## config.mk

```make
export PLATFORM = asap7
export DESIGN_NAME = huffman_symbol_fifo_flat
export DESIGN_NICKNAME = d
export VERILOG_FILES = /design/src/rtl/huffman_symbol_fifo_if.sv /design/src/rtl/huffman_symbol_fifo.sv /design/src/flat_wrapper.sv
export SDC_FILE = /design/constraint.sdc
export NUM_CORES = 1
export LEC_CHECK = 0
export BUFFER_PORTS_ARGS = -buffer_cell BUFx3_ASAP7_75t_R
export CELL_PAD_IN_SITES_DETAIL_PLACEMENT = 0
export CELL_PAD_IN_SITES_GLOBAL_PLACEMENT = 2
export CORE_MARGIN = 1.2
export CORE_UTILIZATION = 44
export CORNER = TC
export DETAILED_ROUTE_END_ITERATION = 10
export PLACE_DENSITY = 0.95
export SKIP_LAST_GASP = 1
export SYNTH_ARGS = -nofsm -noshare
export SYNTH_HDL_FRONTEND = slang
export SYNTH_SLANG_ARGS = --single-unit
export TNS_END_PERCENT = 30
```

## constraint.sdc

```tcl
# times in ps, capacitances in fF
create_clock -name clk -period 865 [get_ports clk]
set_input_delay 129.75 -clock clk [delete_from_list [all_inputs] [get_ports clk]]
set_output_delay 129.75 -clock clk [all_outputs]
set_load 5 [all_outputs]
```

## src/rtl/huffman_symbol_fifo_if.sv

```systemverilog
// Symbol stream bundle between the Huffman decoder, the symbol FIFO and its consumer.
// The slave modport is the FIFO's view. The master modport is the surrounding decoder/consumer view.
interface huffman_symbol_fifo_if #(
  parameter int SYM_W = 5
);
  logic [SYM_W-1:0] sym_in;
  logic             sym_valid;
  logic [SYM_W-1:0] m_symbol;
  logic             m_valid;
  logic             m_ready;

  modport master (
    output sym_in, sym_valid, m_ready,
    input  m_symbol, m_valid
  );

  modport slave (
    input  sym_in, sym_valid, m_ready,
    output m_symbol, m_valid
  );
endinterface

```

## src/rtl/huffman_symbol_fifo.sv

```systemverilog
// First-word fall-through elastic buffer for decoded Huffman symbols.
// It range-checks each symbol, flags drops and illegal values, and counts accepted symbols.
module huffman_symbol_fifo #(
  parameter int DEPTH   = 16,
  parameter int SYM_W   = 5,
  parameter int SYM_MIN = 1,
  parameter int SYM_MAX = 18,
  parameter int CNT_W   = 16
) (
  input  logic                     clk,
  input  logic                     rst,
  huffman_symbol_fifo_if.slave     bus,
  output logic                     full,
  output logic                     empty,
  output logic [$clog2(DEPTH):0]   level,
  output logic                     overflow,
  output logic                     range_err,
  output logic [CNT_W-1:0]         sym_count,
  input  logic                     clear_err
);
  localparam int AW = $clog2(DEPTH);
  localparam int LW = AW + 1;
  localparam logic [SYM_W-1:0] L_MIN   = SYM_W'(SYM_MIN);
  localparam logic [SYM_W-1:0] L_MAX   = SYM_W'(SYM_MAX);
  localparam logic [LW-1:0]    L_DEPTH = LW'(DEPTH);

  logic [SYM_W-1:0] r_mem [DEPTH];
  logic [AW-1:0]    r_wr_ptr, r_rd_ptr;
  logic [LW-1:0]    r_level;
  logic             r_overflow, r_range_err;
  logic [CNT_W-1:0] r_sym_count;

  logic w_in_range, w_legal, w_bad, w_pop, w_push, w_full, w_empty;

  always_comb begin
    w_full     = (r_level == L_DEPTH);
    w_empty    = (r_level == '0);
    w_in_range = (bus.sym_in >= L_MIN) && (bus.sym_in <= L_MAX);
    w_legal    = bus.sym_valid && w_in_range;
    w_bad      = bus.sym_valid && !w_in_range;
    w_pop      = !w_empty && bus.m_ready;
    // A pop in the same cycle frees the head slot, so a full buffer still accepts.
    w_push     = w_legal && (!w_full || w_pop);
  end

  always_ff @(posedge clk or negedge rst) begin
    if (!rst) begin
      r_wr_ptr    <= '0;
      r_rd_ptr    <= '0;
      r_level     <= '0;
      r_overflow  <= 1'b0;
      r_range_err <= 1'b0;
      r_sym_count <= '0;
    end else begin
      if (w_push) r_wr_ptr <= r_wr_ptr + AW'(1);
      if (w_pop)  r_rd_ptr <= r_rd_ptr + AW'(1);
      case ({w_push, w_pop})
        2'b10:   r_level <= r_level + LW'(1);
        2'b01:   r_level <= r_level - LW'(1);
        default: r_level <= r_level;
      endcase
      if (w_push && (r_sym_count != '1)) r_sym_count <= r_sym_count + CNT_W'(1);
      // A new event in the same cycle as clear_err keeps the flag set.
      r_overflow  <= (r_overflow && !clear_err) || (w_legal && w_full && !w_pop);
      r_range_err <= (r_range_err && !clear_err) || w_bad;
    end
  end

  always_ff @(posedge clk) begin
    if (w_push) r_mem[r_wr_ptr] <= bus.sym_in;
  end

  always_comb begin
    bus.m_valid  = !w_empty;
    bus.m_symbol = w_empty ? '0 : r_mem[r_rd_ptr];
    full         = w_full;
    empty        = w_empty;
    level        = r_level;
    overflow     = r_overflow;
    range_err    = r_range_err;
    sym_count    = r_sym_count;
  end

  a_sym_range: assert property (@(posedge clk) disable iff (!rst)
    bus.m_valid |-> ((bus.m_symbol >= L_MIN) && (bus.m_symbol <= L_MAX)));
  a_level_max: assert property (@(posedge clk) disable iff (!rst) r_level <= L_DEPTH);
  a_full_empty: assert property (@(posedge clk) disable iff (!rst) !(w_full && w_empty));
endmodule

```

## src/flat_wrapper.sv

```systemverilog
// flat-port wrapper written by rule: the top's interface ports become plain ports
module huffman_symbol_fifo_flat 
#(
  parameter int DEPTH   = 16,
  parameter int SYM_W   = 5,
  parameter int SYM_MIN = 1,
  parameter int SYM_MAX = 18,
  parameter int CNT_W   = 16
)
  (clk, rst, full, empty, level, overflow, range_err, sym_count, clear_err, bus_sym_in, bus_sym_valid, bus_m_ready, bus_m_symbol, bus_m_valid);
  huffman_symbol_fifo_if #(.SYM_W(SYM_W)) bus_i ();
  input  logic clk;
  input  logic rst;
  output logic full;
  output logic empty;
  output logic [$clog2(DEPTH):0] level;
  output logic overflow;
  output logic range_err;
  output logic [CNT_W-1:0] sym_count;
  input  logic clear_err;
  input wire logic [$bits(bus_i.sym_in)-1:0] bus_sym_in;
  input wire logic [$bits(bus_i.sym_valid)-1:0] bus_sym_valid;
  input wire logic [$bits(bus_i.m_ready)-1:0] bus_m_ready;
  output wire logic [$bits(bus_i.m_symbol)-1:0] bus_m_symbol;
  output wire logic [$bits(bus_i.m_valid)-1:0] bus_m_valid;
  assign bus_i.sym_in = bus_sym_in;
  assign bus_i.sym_valid = bus_sym_valid;
  assign bus_i.m_ready = bus_m_ready;
  assign bus_m_symbol = bus_i.m_symbol;
  assign bus_m_valid = bus_i.m_valid;
  huffman_symbol_fifo #(.DEPTH(DEPTH), .SYM_W(SYM_W), .SYM_MIN(SYM_MIN), .SYM_MAX(SYM_MAX), .CNT_W(CNT_W)) u_core (.clk(clk), .rst(rst), .bus(bus_i), .full(full), .empty(empty), .level(level), .overflow(overflow), .range_err(range_err), .sym_count(sym_count), .clear_err(clear_err));
endmodule
```

==> results.sh, run 1 <==
export IMPL_outcome="finished, final reports clean"
export IMPL_grt_pass1_wl_um=2450
export IMPL_final_nets=674
export IMPL_routed_wl_m4_um=100
export IMPL_switching_share_pct=35.8
export IMPL_dp_hpwl_um=1060
export IMPL_syn_area_per_cell_sq_um=0.131
export IMPL_grt_usage_pct=7.28
export IMPL_htreeDepth=3
export IMPL_worstMarginPinSlew_ps=153
export IMPL_num_io_pins=41
export IMPL_intPower_mw=0.511
export IMPL_cts_tree="done"
export IMPL_timing_fmax_mhz=1690
export IMPL_finalSetupViolCount=0
export IMPL_clockBufferDepth=2
export IMPL_dp_cells=751
export IMPL_crit_end="bus_m_symbol[4]"
export IMPL_powerDensity_nw_per_um2=9020
export IMPL_combinationalPowerShare_pct=47.0
export IMPL_cp_end_kind="output port"
export IMPL_route_detailed_drc=0
export IMPL_place_gp_congestion=0.572
export IMPL_syn_inst=627
export IMPL_drt_iter0_markers=128
export IMPL_grt_pass1_vias=4916
export IMPL_ys_types=34
export IMPL_vias_per_cell=7.02
export IMPL_critical_path_startpoint="u_core.r_rd_ptr[2]"
export IMPL_clk_latency_ps=67
export IMPL_initial_core_util_pct=44.8
export IMPL_period_needed_ps=592
export IMPL_leakage_nw=66.7
export IMPL_grt_max_degree=85
export IMPL_post_cts_resized=0
export IMPL_die_height_um=16.1
export IMPL_coreArea_sq_um=184
export IMPL_fin_crit_sh_pct=68.5
export IMPL_r2r_end="u_core.level[3]"
export IMPL_required_ps=735
export IMPL_cap_violations=0
export IMPL_clockPowerShare_pct=11.2
export IMPL_port_buffers=40
export IMPL_dieWidth_um=16.1
export IMPL_yosys_top_cells_area="DFFHQNx1 28%, DFFASRHQNx1 14%, NAND2x1 13%"
export IMPL_postCtsSetupBuffers=0
export IMPL_power_frac_seq_pct=41.8
export IMPL_cts_hold_buf=0
export IMPL_dieArea_sq_um=258
export IMPL_hold_path_class="flip-flop to flip-flop"
export IMPL_clock_sink_count=111
export IMPL_yosysWarnings=1
export IMPL_n_antenna_cell=0
export IMPL_ys_ff_latch=111
export IMPL_grt_overflow_total=0
export IMPL_dr_wl_m3_um=781
export IMPL_rsz0062_at_grt="no"
export IMPL_synth_top_cell_area_share_pct=28.3
export IMPL_fin_skew_ps=4.65
export IMPL_critPathKind="flip-flop to output port"
export IMPL_dr_pass1_iters=4
export IMPL_switchingPower_mw=0.285
export IMPL_wirelength_m2_um=631
export IMPL_r2r_cells=10
export IMPL_stdcell_count=767
export IMPL_cts_root_buffer="BUFx4"
export IMPL_cts_buffers=9
export IMPL_vias=5385
export IMPL_start_kind="flip-flop"
export IMPL_synthTopCellsByCount="126 x NAND2x1, 88 x OA21x2, 80 x DFFHQNx1"
export IMPL_relSlewSlack_pct=52.1
export IMPL_rows=50
export IMPL_hold_viol=0
export IMPL_drive_gt1_share_pct=32.8
export IMPL_ir_drop_mv=1.87
export IMPL_yosysMostFrequentCell="NAND2x1"
export IMPL_synth_flop_cell="DFFHQNx1"
export IMPL_cp_arrival_ps=462
export IMPL_ys_seq_area_share_pct=42.6
export IMPL_slew_viol_final=0
export IMPL_async_flop_share_pct=27.9
export IMPL_area_growth_synth_to_final_pct=7.26
export IMPL_wire_per_inst_um=2.02
export IMPL_drt_wl_total_um=1550
export IMPL_clkTransAtPathRegs_ps=31
export IMPL_fin_setup_tns_ps=0
export IMPL_syn_area_sq_um=82.3
export IMPL_r2r_slack_ps=455
export IMPL_cp_max_fo=22
export IMPL_yosysTopAreaCell="DFFHQNx1"
export IMPL_reg2reg_from="u_core.level[2]"
export IMPL_postRouteAntennaNets=0
-- how the worst min path moves through the flow --
stage                      from               end  cells after the start
3_3_place_gp   u_core.range_err  u_core.range_err                      1
4_1_cts         u_core.overflow   u_core.overflow                      1
2_1_floorplan   u_core.overflow   u_core.overflow                      1
3_5_place_dp    u_core.overflow   u_core.overflow                      1
6_report        u_core.overflow   u_core.overflow                      1
5_1_grt         u_core.overflow   u_core.overflow                      1
-- area by class of cell --
type,instances,area [sq um]
Multi-Input combinational cell,393,40.0
Timing Repair Buffer,41,3.65
Tie cell,31,1.36
Tap cell,100,2.92
Clock buffer,14,1.82
Fill cell,926,95.4
Inverter,75,3.32
Clock inverter,2,0.131
Sequential cell,111,35.1
-- metrics by stage --
step | total power, mW | util [%] | hold WS, ps | setup WS [ps] | cell area (sq um)
finish | 0.796 | 48.0 | 55.3 | 273 | 88.3
global route | 0.823 | 48.0 | 57.0 | 255 | 88.3
CTS | 0.798 | 48.0 | 55.7 | 273 | 88.3
detailed placement | 0.713 | 47.0 | 57.3 | 322 | 86.3
global placement | 0.709 | 47.0 | 56.9 | 332 | 86.3
floorplan | 0.660 | - | 53.7 | 443 | 83.6
-- cell usage in the layout, fill, tap and decap left out, types with 4 or more instances in the layout --
cell type      n
TIEHIx1       31
XNOR2x2       15
BUFx3         40
BUFx4          9
OR3x1         25
DFFHQNx1      80
OA211x2       42
OAI21x1        4
OR4x1         20
AND3x1        13
NAND2x1      126
OA21x2        88
OR2x2          6
INVx1         74
NOR2x1        12
AND2x2         7
DFFASRHQNx1   31
OR5x1          9
AO21x1         5
-- worst max-delay path, cell delays in order (launching register included) --
cell         delay (ps)
DFFASRHQNx1         121
INVx1                93
OA211x2              74
OR3x1                30
AND3x1               20
OA21x2               27
BUFx3                24
-- power groups by stage --
| stage | registers (mW) | logic, mW | clock network (mW) |
|---|---|---|---|
| after detailed placement | 0.340 | 0.373 | 0 |
| after global placement | 0.339 | 0.370 | 0 |
| after CTS | 0.334 | 0.374 | 0.0902 |
| final | 0.333 | 0.374 | 0.0891 |
| after floorplan | 0.326 | 0.335 | 0 |
| after global routing | 0.338 | 0.390 | 0.0943 |
-- routing by layer --
layer | GRT usage, % | up-vias | part of all wire [%]
M7 | 0 | - | 0
M6 | 0 | 0 | 0
M5 | 2.01 | 0 | 2.4
M4 | 1.38 | 40 | 6.5
M3 | 14.9 | 254 | 50
M2 | 17.0 | 2985 | 41
M1 | - | 2106 | -
-- cells by family (layout without fill, tap and decap cells) --
group | after synthesis | count (layout) | share of synthesized area (%)
simple gates | 222 | 222 | 24.5
other cells | 1 | 31 | 0.0532
compound gates | 150 | 150 | 19.9
flops | 111 | 111 | 42.6
xor+xnor | 19 | 19 | 3.76
fa+ha+maj | 2 | 2 | 0.496
buf+inv | 122 | 132 | 8.72
-- sequential cells by signal, indices dropped and copies added, names as in the netlist --
register          flops
u_core.r_mem         80
u_core.sym_count     16
u_core.level          5
u_core.r_rd_ptr       4
u_core.r_wr_ptr       4
u_core.overflow       1
u_core.range_err      1
Note: power is estimated with default switching activity, not from simulation.
==> inputs of run 2 (changes only) <==
- CORE_UTILIZATION: 44 -> 41
- PLACE_DENSITY: 0.95 -> 0.93
- clock period: 865 -> 600 ps (I/O delays scaled with it)
==> run 2 against run 1 <==
Effect of this change:
- cell count increased by 0.39%
- hold slack worse by 29 ps
- sequential power grew 44%
- register-to-register slack got worse by 260 ps
- sequential share of layout area is 0.15 points lower
- via count shrank 0.32%
- design area increased by 0.38%
- wire length grew 0.90%
- global-route usage is 0.35 points lower
- flip-flop and latch count did not move
- core utilization fell by 2.4 points
- critical path type unchanged
- highest routed layer unchanged
==> results.sh, run 2 (synthesized netlist as in run 1, its figures left out) <==
export IMPL_power_frac_seq_pct=41.7
export IMPL_cts_tree="done"
export IMPL_finalSetupViolCount=0
export IMPL_grt_overflow_total=0
export IMPL_die_height_um=16.6
export IMPL_grt_usage_pct=6.94
export IMPL_holdCritStartpoint="clear_err"
export IMPL_switching_share_pct=36.1
export IMPL_hold_depth=2
export IMPL_vias=5368
export IMPL_use_m2_pct=16.6
export IMPL_cts_root_buffer="BUFx4"
export IMPL_r2r_cells=10
export IMPL_place_gp_congestion=0.561
export IMPL_grt_pass1_wl_um=2490
export IMPL_n_antenna_cell=0
export IMPL_leakage_nw=66.8
export IMPL_fin_util_pct=45.7
export IMPL_cp_arrival_ps=446
export IMPL_regArea_sq_um=35.1
export IMPL_drive_gt1_share_pct=32.9
export IMPL_holdPathEnd="u_core.range_err"
export IMPL_fin_crit_sh_pct=89.3
export IMPL_r2r_slack_ps=193
export IMPL_cap_violations=0
export IMPL_fin_setup_tns_ps=0
export IMPL_multiInputGateArea_sq_um=40.0
export IMPL_hold_slack_ps=26.1
export IMPL_htreeDepth=3
export IMPL_dieArea_sq_um=274
export IMPL_clockPowerShare_pct=11.4
export IMPL_rows=51
export IMPL_drt_wl_total_um=1560
export IMPL_r2r_end="u_core.level[3]"
export IMPL_fin_skew_ps=5.11
export IMPL_mostFrequentLayoutCells="126 x NAND2x1, 88 x OA21x2, 80 x DFFHQNx1, 74 x INVx1"
export IMPL_grt_max_degree=85
export IMPL_dp_hpwl_um=1080
export IMPL_final_nets=675
export IMPL_timing_fmax_mhz=1870
export IMPL_clkTransAtPathRegs_ps=31
export IMPL_dieWidth_um=16.6
export IMPL_start_kind="flip-flop"
export IMPL_intPower_mw=0.736
export IMPL_dr_pass1_iters=3
export IMPL_clk_latency_ps=68
export IMPL_port_buffers=40
export IMPL_final_common_cell="NAND2x1"
export IMPL_combinationalPowerShare_pct=47.0
export IMPL_hold_viol=0
export IMPL_ir_drop_mv=3.22
export IMPL_cts_buffers=9
export IMPL_clockBufferDepth=2
export IMPL_regMostFlops="u_core.r_mem"
export IMPL_area_growth_synth_to_final_pct=7.67
export IMPL_worstMarginPinSlew_ps=293
export IMPL_grt_busiest_layer="M2"
export IMPL_vias_per_cell=6.97
export IMPL_largest_register_ff_count=80
export IMPL_initial_core_util_pct=42.4
export IMPL_p_total_mw=1.15
export IMPL_period_needed_ps=536
export IMPL_cp_end_kind="output port"
export IMPL_critPathKind="flip-flop to output port"
export IMPL_required_ps=510
export IMPL_fillers=973
export IMPL_rsz0062_at_grt="no"
export IMPL_grt_use_m3_pct=13.7
export IMPL_grtUsagem4_pct=1.43
export IMPL_wire_per_inst_um=2.03
export IMPL_post_cts_resized=0
export IMPL_slew_viol_final=0
export IMPL_grt_pass1_vias=4815
export IMPL_hold_path_class="input port to flip-flop"
export IMPL_postCtsSetupBuffers=0
export IMPL_relSlewSlack_pct=8.57
export IMPL_outcome="finished, final reports clean"
export IMPL_coreArea_sq_um=194
export IMPL_cp_max_fo=22
export IMPL_reg2reg_from="u_core.level[2]"
export IMPL_powerDensity_nw_per_um2=13000
export IMPL_clock_sink_count=111
export IMPL_switchingPower_mw=0.416
export IMPL_cts_hold_buf=0
export IMPL_route_detailed_drc=0
export IMPL_postRouteAntennaNets=0
export IMPL_drt_iter0_markers=96
export IMPL_num_io_pins=41
run 2: cell types whose count changed in the layout (fill, tap and decap cells not counted), sizes merged:
cell     before  now
CKINVDC       0    1
run 2: stage by stage:
stage / cells / setup WS (ps) / area (sq um)
floorplan: 657 / 213 / 83.6
global placement: 754 / 149 / 86.4
detailed placement: 754 / 147 / 86.4
CTS: 770 / 66.6 / 88.6
global route: 770 / 41.8 / 88.6
finish: 770 / 64.0 / 88.6
run 2: how the worst max path moves through the flow:
| stage | startpoint | to | slack, ps | cells past startpoint |
|---|---|---|---|---|
| 4_1_cts | u_core.r_rd_ptr[2] | bus_m_symbol[2] | 67 | 6 |
| 3_3_place_gp | u_core.r_rd_ptr[2] | bus_m_symbol[3] | 149 | 6 |
| 2_1_floorplan | u_core.level[2] | u_core.level[3] | 213 | 11 |
| 5_1_grt | u_core.r_rd_ptr[2] | bus_m_symbol[2] | 42 | 6 |
| 3_5_place_dp | u_core.r_rd_ptr[2] | bus_m_symbol[0] | 147 | 6 |
| 6_report | u_core.r_rd_ptr[2] | bus_m_symbol[2] | 64 | 6 |
run 2: metal layers:
metal / part of all wire, % / vias up / wire length [um]
M7: 0 / - / 0
M6: 0 / 0 / 0
M5: 2.2 / 0 / 35
M4: 5.9 / 46 / 93
M3: 49 / 208 / 773
M2: 42 / 3008 / 662
M1: - / 2106 / -
run 2: cell type report:
type,count,share of cell area [%]
tap,102,3.36
clock buffer,13,1.97
sequential,111,39.6
inverter,75,3.75
clock inverter,3,0.510
timing repair buffer,42,4.15
tie,31,1.53
multi-input combinational,393,45.1
run 2: worst max-delay path: stages (launching register included):
cell	delay, ps
DFFASRHQNx1	116
INVx1	85
OA211x2	71
OR3x1	33
AND3x1	20
OA21x2	23
BUFx3	23
run 2: power groups by stage:
stage,registers [mW],logic (mW),clock network [mW]
after floorplan,0.469,0.482,0
after CTS,0.481,0.543,0.133
after detailed placement,0.490,0.542,0
after global routing,0.488,0.567,0.139
final,0.480,0.541,0.131
after global placement,0.488,0.538,0
